===== config.mk =====
export PLATFORM = asap7
export DESIGN_NAME = bcd_operand_entry
export DESIGN_NICKNAME = d
export VERILOG_FILES = /design/src/rtl/bcd_operand_entry.sv
export SDC_FILE = /design/constraint.sdc
export NUM_CORES = 1
export LEC_CHECK = 0
export ABC_AREA = 0
export BUFFER_PORTS_ARGS = -buffer_cell BUFx2_ASAP7_75t_R
export CAP_MARGIN = 15
export CORE_MARGIN = 1
export CORE_UTILIZATION = 30
export CORNER = BC
export DETAILED_ROUTE_END_ITERATION = 6
export GPL_ROUTABILITY_DRIVEN = 1
export SLEW_MARGIN = 20
export SYNTH_ARGS = -nofsm -noshare
export SYNTH_HDL_FRONTEND = slang
export SYNTH_SLANG_ARGS = --single-unit
export TNS_END_PERCENT = 100

===== constraint.sdc =====
# times in ps, capacitances in fF
create_clock -name clk -period 600 [get_ports clk]
set_clock_uncertainty 5 [all_clocks]
set_input_delay 90 -clock clk [delete_from_list [all_inputs] [get_ports clk]]
set_output_delay 90 -clock clk [all_outputs]
set_load 1 [all_outputs]

===== src/rtl/bcd_operand_entry.sv =====
// Keypad front end for the BCD ALU: collects digit/operator keys into two
// packed-BCD operands plus add/sub select and strobes op_valid on EQUALS.
module bcd_operand_entry #(
  parameter int DIGITS = 4
) (
  input  logic                  clk,
  input  logic                  rst_n,
  input  logic                  key_valid,
  input  logic [3:0]            key_code,
  output logic [4*DIGITS-1:0]   bcd_A,
  output logic [4*DIGITS-1:0]   bcd_B,
  output logic                  ctrl,
  output logic                  op_valid,
  output logic [4*DIGITS-1:0]   entry_disp,
  output logic                  err
);

  localparam int W  = 4 * DIGITS;
  localparam int CW = $clog2(DIGITS + 1);

  localparam logic [3:0] K_ADD   = 4'hA;
  localparam logic [3:0] K_SUB   = 4'hB;
  localparam logic [3:0] K_EQ    = 4'hC;
  localparam logic [3:0] K_CLEAR = 4'hD;

  typedef enum logic [1:0] {
    S_A    = 2'd0,
    S_B    = 2'd1,
    S_DONE = 2'd2
  } state_t;

  state_t          state_q, state_d;
  logic [W-1:0]    a_q, a_d;
  logic [W-1:0]    b_q, b_d;
  logic            ctrl_q, ctrl_d;
  logic [CW-1:0]   cnt_q, cnt_d;
  logic            err_q, err_d;
  logic            opv_q, opv_d;
  logic            cnt_full;

  assign cnt_full = (cnt_q == CW'(DIGITS));

  always_ff @(posedge clk or negedge rst_n) begin
    if (!rst_n) begin
      state_q <= S_A;
      a_q     <= '0;
      b_q     <= '0;
      ctrl_q  <= 1'b0;
      cnt_q   <= '0;
      err_q   <= 1'b0;
      opv_q   <= 1'b0;
    end else begin
      state_q <= state_d;
      a_q     <= a_d;
      b_q     <= b_d;
      ctrl_q  <= ctrl_d;
      cnt_q   <= cnt_d;
      err_q   <= err_d;
      opv_q   <= opv_d;
    end
  end

  always_comb begin
    state_d = state_q;
    a_d     = a_q;
    b_d     = b_q;
    ctrl_d  = ctrl_q;
    cnt_d   = cnt_q;
    err_d   = err_q;
    opv_d   = 1'b0;

    if (key_valid) begin
      if (key_code <= 4'd9) begin
        case (state_q)
          S_A: begin
            if (cnt_full) begin
              err_d = 1'b1;
            end else begin
              a_d   = {a_q[W-5:0], key_code};
              cnt_d = cnt_q + CW'(1);
            end
          end
          S_B: begin
            if (cnt_full) begin
              err_d = 1'b1;
            end else begin
              b_d   = {b_q[W-5:0], key_code};
              cnt_d = cnt_q + CW'(1);
            end
          end
          S_DONE: begin
            // A digit after an issue starts a fresh calculation
            a_d     = {{(W-4){1'b0}}, key_code};
            b_d     = '0;
            ctrl_d  = 1'b0;
            cnt_d   = CW'(1);
            state_d = S_A;
          end
          default: state_d = S_A;
        endcase
      end else if (key_code == K_ADD || key_code == K_SUB) begin
        // ADD/SUB differ only in bit 0, which is exactly the ctrl encoding
        case (state_q)
          S_A: begin
            ctrl_d  = key_code[0];
            b_d     = '0;
            cnt_d   = '0;
            state_d = S_B;
          end
          S_B:     ctrl_d = key_code[0];
          S_DONE:  err_d  = 1'b1;
          default: state_d = S_A;
        endcase
      end else if (key_code == K_EQ) begin
        case (state_q)
          S_A: err_d = 1'b1;
          S_B: begin
            state_d = S_DONE;
            opv_d   = 1'b1;
          end
          S_DONE:  opv_d = 1'b1;
          default: state_d = S_A;
        endcase
      end else if (key_code == K_CLEAR) begin
        state_d = S_A;
        a_d     = '0;
        b_d     = '0;
        ctrl_d  = 1'b0;
        cnt_d   = '0;
        err_d   = 1'b0;
      end
    end
  end

  assign bcd_A      = a_q;
  assign bcd_B      = b_q;
  assign ctrl       = ctrl_q;
  assign op_valid   = opv_q;
  assign err        = err_q;
  assign entry_disp = (state_q == S_A) ? a_q : b_q;

endmodule

==> results of run 1 <==
-- power breakdown --
part	total [mW]	internal, mW	switching, mW
clock	0.0664	0.0323	0.0341
sequential	0.154	0.123	0.0307
combinational	0.195	0.101	0.0935
total	0.415	0.257	0.158
-- worst max-delay path, cell delays in order, from the launching register on --
cell,delay [ps]
DFFASRHQNx1,72
NAND2x1,104
OA21x2,35
BUFx2,14
-- placed cells by master, fill, tap and decap left out --
| cell type | n |
|---|---|
| INVx1 | 44 |
| OA211x2 | 20 |
| NAND3x2 | 1 |
| AND3x1 | 8 |
| BUFx4 | 5 |
| INVx2 | 1 |
| BUFx12 | 1 |
| AO22x1 | 1 |
| AND4x1 | 1 |
| OA21x2 | 21 |
| AOI21x1 | 1 |
| OA22x2 | 1 |
| DFFASRHQNx1 | 40 |
| TIEHIx1 | 40 |
| XOR2x2 | 1 |
| OR5x1 | 1 |
| AO21x2 | 12 |
| OA31x2 | 1 |
| AO32x1 | 2 |
| NAND2x1 | 23 |
| INVx4 | 1 |
| OR4x1 | 2 |
| BUFx2 | 57 |
| OAI21x1 | 15 |
| NOR2x1 | 3 |
| AND2x2 | 21 |
| AO221x1 | 2 |
| AO21x1 | 18 |
| NAND2x2 | 1 |
| NOR3x1 | 1 |
| OR3x1 | 14 |
-- how the worst min path moves through the flow --
stage	start	to	slack (ps)	cells past startpoint
floorplan	ctrl	ctrl	32	1
global placement	bcd_A[14]	bcd_A[14]	33	1
detailed placement	bcd_A[15]	bcd_A[15]	33	1
CTS	bcd_A[15]	bcd_A[15]	34	1
global route	bcd_A[14]	bcd_A[14]	35	1
finish	bcd_A[14]	bcd_A[14]	33	1
-- stage by stage --
stage                 util  instances  setup WS, ps
global route        0.3682        440         214.6
floorplan                -        314         353.6
detailed placement  0.3612        433         268.4
CTS                 0.3682        440         227.2
finish              0.3682        440         222.0
global placement    0.3612        433         269.6
-- logic make-up (layout without fill, tap and decap cells) --
family | Yosys count | in the layout
compound gates | 94 | 94
xor+xnor | 1 | 1
flops | 40 | 40
simple gates | 76 | 76
other cells | 1 | 40
buf+inv | 63 | 109
-- layout make-up --
cell class | count | area (sq um) | area share
clock inverters | 1 | 0.08748 | 0.002007
clock buffers | 6 | 0.7436 | 0.01706
flip-flops and latches | 40 | 15.16 | 0.3478
inverters | 45 | 1.983 | 0.04548
well taps | 80 | 2.333 | 0.05351
tie cells | 40 | 1.750 | 0.04013
multi-input cells | 171 | 17.38 | 0.3987
repair buffers | 57 | 4.155 | 0.09532
-- per-layer routing --
metal / vias to the layer above / GRT usage
M5: 0 / 0.01335
M7: - / 0
M1: 1047 / -
M3: 172 / 0.1171
M6: 0 / 0
M2: 1518 / 0.1347
M4: 28 / 0.01986
-- state kept, by name (all words and copies together), names as in the netlist --
signal / cells
err: 1
bcd_A: 16
bcd_B: 16
ctrl: 1
op_valid: 1
state_q: 2
cnt_q: 3
==> summary.txt, run 1 <==
Status
  • Status: complete, no violations

Floorplanning
  • Die X: approximately 13 microns
  • CORE AREA: 118.4 sq um
  • Die area: approximately 170 sq um
  • Initial Util: 0.3081
  • I/O pin cnt: 58
  • DIE HEIGHT: ~13 microns
  • Row count: 40

GRT
  • Vias in the first global route: between 2000 and 3000
  • Total GRT Usage: 0.05834
  • First-pass GRT wire length: roughly 1.3 mm
  • Largest net degree at the start of global routing: 41
  • Total grt overflow: 0

Logic synthesis
  • Top-count cell post-synth: INVx1
  • Adder-cell share of the synthesized area: 0
  • FF+latch count, synth: 40
  • Ys flop type: DFFASRHQNx1
  • Compound-cell area share of the yosys netlist: 0.2786
  • Leading area contributor after synthesis: DFFASRHQNx1
  • XOR/XNOR Fraction of Synth Area: 0.004396
  • Top cells by area, synth: DFFASRHQNx1, OA211x2, OA21x2
  • Post-synthesis sequential area ratio: 0.4157
  • Mapped cell area: around 36 sq um
  • Simple-gate share of the synthesized area: 0.1934
  • Yosys top cell area share: 0.4157
  • Synthesis Warnings: 1
  • Average instance area after synthesis: 0.1327 sq um
  • Netlist cell types: 30
  • Largest family of logic cells by synthesized area: compound AO/OA/AOI/OAI gates
  • Syn Inst Count: about 280
  • Synth cell count leaders: INVx1, DFFASRHQNx1, NAND2x1, AND2x2, OA21x2
  • FFs w/ async S/R, synth: 1.000

Route
  • M2 WL: roughly 310 microns
  • Vias/cell: about 6.3
  • Drt total wl: roughly 800 microns
  • Remaining antenna violation count: 0
  • DR WL M4: about 91 microns
  • DRC violation total after the first TritonRoute iteration: between 100 and 150
  • Detailed-route DRC error count: 0
  • WL M3: approximately 380 microns
  • Drt pass-1 iters: 2
  • Via count: ~2800
  • Max Used Layer: M5
  • WL/cell: 1.834 microns

Place
  • PortBufs: 57
  • DP Area: 42.76 sq um
  • Gpl congestion: approximately 0.52
  • Post-DP HPWL: a little over 600 microns

Worst setup path
  • Reg-to-Reg Start: state_q[1]
  • Worst path arrival time: ~280 ps
  • Reg2Reg Capture Point: bcd_A[3]
  • Worst r2r path cells: 5
  • Crit path kind: reg -> out
  • Crit-path max FO: 34
  • Startpoint Class: register
  • Flop2flop setup slack: between 200 and 300 ps
  • Worst Setup SP: state_q[1]
  • Worst setup EP type: output pin
  • Worst Setup EP: entry_disp[13]
  • CP Data Required Time: about 500 ps

CTS
  • CTS Buffer Depth: 2
  • Worst skew pair latency: between 40 and 50 ps
  • Reg clk slew, reported paths: approximately 18 ps
  • Post_cts resized: 0
  • Hold_buf cts: 0
  • CTS Buf Count: 5
  • CTS root buffer: BUFx4
  • Post-CTS Setup Bufs: 0
  • H-tree lvl count: 2
  • TritonCTS clock tree: built
  • Clock sink count: 40

STA
  • Setup Viol. Count Final: 0
  • RSZ-0062 raised after global routing: false
  • Highest Clock Rate: 2646 MHz
  • Crit path time final: 378.0 ps
  • Final period util: 0.6300
  • Max-slew violations: 0
  • Rel. slew slack: 0.3246
  • Hold_ws: about 33 ps
  • Final Hold Vio Count: 0
  • Worst-Margin Slew: 216.1 ps
  • Setup TNS: 0 ps

Cells and area
  • Filler instances: ~600
  • Nets: around 370
  • ANT cells: 0
  • Finished Cell Area: approximately 44 sq um
  • Layout cell share with drive strength beyond 1: 0.4000
  • Area grow syn2layout: 19.50%

Power and ir drop
  • LEAKAGE: between 20 and 25 nW
  • P per Cell Area: about 9500 nW/um^2
  • Peak supply drop: approximately 3300 uV
  • PnR Total Power: approximately 410 uW

Hold path
  • Hold Path Class: reg -> reg

Flow run
  • Max Cap Viol: 0
No activity file was read; power rests on OpenSTA's default activity.
==> run 2: changes to the inputs <==
- ABC_AREA: 0 -> 1
- clock period: 600 -> 375 ps (I/O delays scaled with it)
==> run 2 against run 1 <==
Non-clock buffer count increased by 5. Flip-flop and latch count unchanged. Core utilization decreased by 1.8 points. Synthesized cell count increased by 27%. Global-route usage decreased by 0.45 points. Largest cell class unchanged. Largest power group unchanged.
==> summary.txt, run 2 <==
Route
  • WL/cell: 1.741 microns (-5.1%)
  • DRC violation total after the first TritonRoute iteration: 42 (-59%)
  • Detailed-route DRC error count: 0 (unchanged)
  • Drt total wl: 921 microns (+14%)
  • Remaining antenna violation count: 0 (unchanged)
  • Via count: 3055 (+10%)
  • Drt pass-1 iters: 3 (+1)
  • Vias/cell: 5.775 (-8.1%)

CTS
  • CTS Buffer Depth: 2 (unchanged)
  • Clock sink count: 40 (unchanged)
  • Reg clk slew, reported paths: 19 ps (about the same)
  • CTS root buffer: BUFx4
  • Post_cts resized: 0 (unchanged)
  • Post-CTS Setup Bufs: 0 (unchanged)
  • Worst skew pair latency: 44 ps (+2 ps)
  • Hold_buf cts: 0 (unchanged)
  • TritonCTS clock tree: built
  • CTS Buf Count: 5 (unchanged)
  • H-tree lvl count: 2 (unchanged)

Floorplanning
  • Die area: 212.4 sq um (+25%)
  • CORE AREA: 155.6 sq um (+31%)
  • Die X: 14.57 microns (+12%)
  • I/O pin cnt: 58 (unchanged)
  • Initial Util: 0.3048 (-0.003308)
  • Row count: 46 (+15%)
  • DIE HEIGHT: 14.57 microns (+12%)

Logic synthesis
  • Post-synthesis sequential area ratio: 0.3197 (-0.09596)
  • FF+latch count, synth: 40 (unchanged)
  • Ys flop type: DFFASRHQNx1
  • Mapped cell area: 47.43 sq um (+30%)
  • Yosys top cell area share: 0.3197 (-0.09596)
  • Synthesis Warnings: 1 (unchanged)
  • FFs w/ async S/R, synth: 1.000 (unchanged)
  • Top-count cell post-synth: NOR2x1
  • Synth cell count leaders: NOR2x1, INVx1, DFFASRHQNx1, NAND2x1, NAND2x2
  • Syn Inst Count: 348 (+27%)
  • Top cells by area, synth: DFFASRHQNx1, NOR2x1, NAND2x2
  • Average instance area after synthesis: 0.1363 sq um (+2.7%)
  • Netlist cell types: 29 (-3.3%)
  • Leading area contributor after synthesis: DFFASRHQNx1

Worst setup path
  • Startpoint Class: register
  • Max incr delay on CP: 69 ps (-35 ps)
  • Crit-path slowest cell: DFFASRHQNx1
  • CP cell instances: NAND2x1, BUFx3, NOR2x1, AO21x1, BUFx2
  • CP Data Required Time: 314 ps (-191 ps)
  • Crit-path max FO: 32 (-5.9%)
  • Worst path arrival time: 251 ps (-32 ps)
  • Crit path kind: reg -> out
  • Worst setup EP type: output pin

Power and ir drop
  • P per Cell Area: 13370 nW/um^2 (+40%)
  • PnR Total Power: 729.5 uW (+76%)
  • Flop pwr share: 0.323 (-0.047)
  • Peak supply drop: 2428 uV (-25%)
  • LEAKAGE: 26.78 nW (+26%)
  • Pint: 398.9 uW (+55%)
  • Switching power of the nets: 330.6 uW (+110%)
  • Clock share of power: 0.147 (-0.013)
  • Sw frac: 0.4532 (+0.07181)
  • Power share of the combinational group: 0.531 (+0.061)

Place
  • PortBufs: 57 (unchanged)
  • Gpl congestion: 0.5582 (+6.9%)
  • DP Area: 53.70 sq um (+26%)
  • Post-DP HPWL: 704.5 microns (+15%)

GRT
  • Vias in the first global route: 2877 (+15%)
  • Largest net degree at the start of global routing: 41 (unchanged)
  • Total grt overflow: 0 (unchanged)
  • First-pass GRT wire length: 1.460 mm (+16%)
  • Total GRT Usage: 0.05382 (-0.004514)

Cells and area
  • FF+latch area: 15.16 sq um (unchanged)
  • Area of the multi-input gates: 26.96 sq um (+55%)
  • Area grow syn2layout: 15.03%
  • Finished Cell Area: 54.56 sq um (+25%)
  • Layout cell share with drive strength beyond 1: 0.2769 (-0.1231)
  • ANT cells: 0 (unchanged)
  • Commonest non-fill, non-tap cells in the layout: NOR2x1, BUFx2, INVx1
  • Filler instances: 774 (+28%)
  • Commonest non-fill, non-tap cell in the layout: NOR2x1
  • Nets: 443 (+21%)

STA
  • Worst-Margin Slew: 143.3 ps (-72.86 ps)
  • Rel. slew slack: 0.5522 (+0.2277)
  • RSZ-0062 raised after global routing: false
  • Setup Viol. Count Final: 0 (unchanged)
  • Final Hold Vio Count: 0 (unchanged)
  • Setup TNS: 0 ps (unchanged)
  • Final period util: 0.8326
  • Max-slew violations: 0 (unchanged)
  • Highest Clock Rate: about 3200 MHz
  • Crit path time final: roughly 310 ps

Status
  • Status: complete, no violations

Hold path
  • Hold Path Class: in -> reg

Flow run
  • Max Cap Viol: 0 (unchanged)
[run 2: changes by cell type in the layout (fill, tap and decap cells not counted), moves of 8 or more]
cell / delta
NOR3x1: +19
OA21x2: -21
OA211x2: -20
AND2x2: -17
NOR2x1: +56
OAI21x1: -8
AO21x2: -12
AOI21x1: +23
NAND3x1: +22
NAND2x1: +8
OR3x1: -14
NAND2x2: +25
NOR2x2: +13
[run 2: layout make-up]
class	count	area share
tie	40	0.03207
clock inverter	2	0.003207
sequential	40	0.2779
timing repair buffer	62	0.08418
tap	92	0.04917
clock buffer	6	0.01256
inverter	53	0.04677
multi-input combinational	234	0.4941
[run 2: worst max-delay path, delay by kind of cell, from the launching register on]
kind	cells	cell delay [ps]
flops	1	69
buf+inv	2	56
simple gates	2	50
compound gates	1	18
[run 2: cell families (layout without fill, tap and decap cells)]
logic type / Yosys count / count (layout) / share of synthesized area
other: 1 / 40 / 0.0009222
DFF: 40 / 40 / 0.3197
buffers and inverters: 73 / 123 / 0.1110
and+or+nand+nor: 182 / 182 / 0.4488
AOI/OAI and AO/OA: 51 / 51 / 0.1162
xor gates and xnor gates: 1 / 1 / 0.003381
[run 2: power groups by stage]
stage	combinational (mW)	sequential (mW)	clock (mW)
after floorplan	0.310	0.235	0
after global placement	0.390	0.240	0
after detailed placement	0.392	0.240	0
after CTS	0.393	0.236	0.109
after global routing	0.410	0.239	0.114
final	0.387	0.235	0.107
[run 2: path summary, 6_finish.rpt]
| check | start | end | slack, ps | depth (start not counted) |
|---|---|---|---|---|
| worst min register to register | err | err | 41 | 3 |
| min in group asynchronous | rst_n | bcd_A[12] | 29 | 1 |
| worst max-delay path | state_q[1] | entry_disp[9] | 63 | 5 |
| worst max register to register | state_q[1] | bcd_B[12] | 102 | 8 |
| worst min-delay path | key_valid | op_valid | 22 | 2 |
| max in group asynchronous | rst_n | cnt_q[2] | 304 | 1 |
[run 2: layer usage]
layer | up-vias | track usage | part of all wire | routed length (microns)
M7 | - | 0 | 0 | 0
M6 | 0 | 0 | 0 | 0
M5 | 0 | 0.009158 | 0.014 | 13
M4 | 21 | 0.01926 | 0.096 | 88
M3 | 142 | 0.1082 | 0.49 | 448
M2 | 1684 | 0.1247 | 0.40 | 370
M1 | 1208 | - | - | -
[run 2: stage by stage]
stage | std cells | hold slack [ps] | utilization | setup slack [ps]
CTS | 529 | 21.62 | 0.3506 | 65.91
floorplan | 387 | 34.35 | - | 146.4
global placement | 521 | 41.99 | 0.3451 | 102.2
global route | 529 | 20.78 | 0.3506 | 55.76
finish | 529 | 22.18 | 0.3506 | 62.79
detailed placement | 521 | 41.70 | 0.3451 | 99.36
==> run 3: changes to the inputs <==
- clock period: 375 -> 320 ps (I/O delays scaled with it)
==> run 3 against run 2 <==
Setup slack got worse by 36 ps. Wire length fell by 0.87%. Cell count is 0.19% higher. First-iteration DRC count grew 95%. Hold slack got worse by 7.5 ps. Sequential share of layout area down 0.074 points. Critical path depth unchanged. Die area did not move. Via count is 1.7% higher. Non-clock buffer count rose by 1. Power grew 18%. Largest cell class unchanged. Largest power group unchanged. Highest routed layer unchanged.
==> summary.txt, run 3 (same netlist as run 2, synthesis figures left out) <==
Status
  • Status: complete, no violations

Worst setup path
  • Worst Setup SP: state_q[1]
  • CP top delay family: flip-flops
  • CP Data Required Time: 267 ps (-47 ps)
  • Max incr delay on CP: 70 ps (about the same)
  • CP cell instances: NAND2x1, BUFx6f, NOR2x1, AO21x1, BUFx2
  • Crit-path max FO: 32 (unchanged)
  • Crit path kind: reg -> out
  • Crit-path slowest cell: DFFASRHQNx1
  • Worst setup EP type: output pin
  • CP bufs+invs: 2 (unchanged)
  • Startpoint Class: register
  • Reg-to-Reg Start: state_q[1]
  • Worst path arrival time: 240 ps (-11 ps)

Route
  • Via count: 3108 (+1.7%)
  • Vias/cell: 5.864 (+1.5%)
  • WL M3: 442 microns (-1.3%)
  • Detailed-route DRC error count: 0 (unchanged)
  • Drt total wl: 913 microns (-0.87%)
  • M2 WL: 364 microns (-1.6%)
  • Max Used Layer: M5
  • WL/cell: 1.723 microns (-1.1%)
  • Drt pass-1 iters: 3 (unchanged)
  • Remaining antenna violation count: 0 (unchanged)
  • DR WL M4: 92 microns (+4.5%)
  • DRC violation total after the first TritonRoute iteration: 82 (+95%)

GRT
  • First-pass GRT wire length: 1.494 mm (+2.3%)
  • Largest net degree at the start of global routing: 41 (unchanged)
  • Vias in the first global route: 2923 (+1.6%)
  • Total grt overflow: 0 (unchanged)
  • Total GRT Usage: 0.05471 (+0.0008890)

Floorplanning
  • CORE AREA: 155.6 sq um (unchanged)
  • DIE HEIGHT: 14.57 microns (unchanged)
  • Initial Util: 0.3048 (unchanged)
  • Row count: 46 (unchanged)
  • Die area: 212.4 sq um (unchanged)
  • Die X: 14.57 microns (unchanged)
  • I/O pin cnt: 58 (unchanged)

STA
  • Setup Viol. Count Final: 0 (unchanged)
  • Crit path time final: 293.2 ps
  • Hold_ws: 14.72 ps (-7.460 ps)
  • Setup TNS: 0 ps (unchanged)
  • Final Hold Vio Count: 0 (unchanged)
  • Final period util: 0.9162
  • Highest Clock Rate: between 3000 and 4000 MHz
  • RSZ-0062 raised after global routing: false
  • Max-slew violations: 0 (unchanged)
  • Worst-Margin Slew: 135.8 ps (-7.469 ps)
  • Rel. slew slack: 0.5756 (+0.02334)
  • Fin worst setup slack: 26.83 ps (-35.96 ps)

CTS
  • Post-CTS Setup Bufs: 0 (unchanged)
  • H-tree lvl count: 2 (unchanged)
  • Hold_buf cts: 0 (unchanged)
  • Clock sink count: 40 (unchanged)
  • Worst skew pair latency: 43 ps (about the same)
  • TritonCTS clock tree: built
  • CTS Buf Count: 5 (unchanged)
  • CTS root buffer: BUFx4
  • Post_cts resized: 0 (unchanged)
  • CTS Buffer Depth: 2 (unchanged)
  • Reg clk slew, reported paths: 19 ps (about the same)

Hold path
  • HP Start: key_valid
  • Hold Path Class: in -> reg

Place
  • Post-DP HPWL: 704.7 microns (about the same)
  • DP Worst Slack: 60.18 ps (-39.17 ps)
  • Gpl congestion: 0.5575 (-0.13%)
  • PortBufs: 57 (unchanged)
  • Placed cell count: 522 (+0.19%)

Cells and area
  • Commonest non-fill, non-tap cells in the layout: NOR2x1, BUFx2, INVx1
  • Commonest non-fill, non-tap cell in the layout: NOR2x1
  • ANT cells: 0 (unchanged)
  • Nets: 444 (+0.23%)
  • Final std cells w/o fill: 530 (+0.19%)
  • Layout cell share with drive strength beyond 1: 0.2785 (+0.001651)
  • Area grow syn2layout: 15.34%

Power and ir drop
  • LEAKAGE: 26.94 nW (+0.59%)
  • PnR Total Power: 857.2 uW (+18%)
  • P per Cell Area: 15670 nW/um^2 (+17%)
  • Peak supply drop: 3540 uV (+46%)

Flow run
  • Max Cap Viol: 0 (unchanged)
run 3: cell count changes in the layout (fill, tap and decap cells not counted), sizes merged:
cell / previous run / this run
BUF: 68 / 69
run 3: stage by stage:
step	util	instance area (sq um)
after floorplan	-	49.13
after global placement	0.3460	53.84
after detailed placement	0.3460	53.84
after CTS	0.3516	54.70
after global routing	0.3516	54.70
final	0.3516	54.70
run 3: layout make-up:
class | instances | area (sq um)
Fill cell | 780 | 100.9
Tie cell | 40 | 1.750
Inverter | 53 | 2.552
Clock buffer | 6 | 0.6853
Clock inverter | 2 | 0.1750
Timing Repair Buffer | 63 | 4.739
Multi-Input combinational cell | 234 | 26.96
Sequential cell | 40 | 15.16
Tap cell | 92 | 2.683
run 3: layer usage:
metal,up-vias,GRT usage
M6,0,0
M4,21,0.02094
M2,1730,0.1263
M1,1210,-
M3,147,0.1092
M5,0,0.009353
M7,-,0
run 3: power by group:
| group | internal [mW] | total [mW] | switching (mW) |
|---|---|---|---|
| sequential | 0.235 | 0.276 | 0.0409 |
| clock | 0.0558 | 0.126 | 0.0703 |
| combinational | 0.178 | 0.455 | 0.278 |
run 3: path summary, 6_finish.rpt:
kind                            cells past startpoint        endpoint  slack [ps]
min in group asynchronous                           1       bcd_A[12]          21
worst max-delay path                                5  entry_disp[12]          27
worst min register to register                      3             err          41
max in group asynchronous                           1      state_q[1]         260
worst min-delay path                                2        op_valid          15
worst max register to register                      8       bcd_B[12]          60
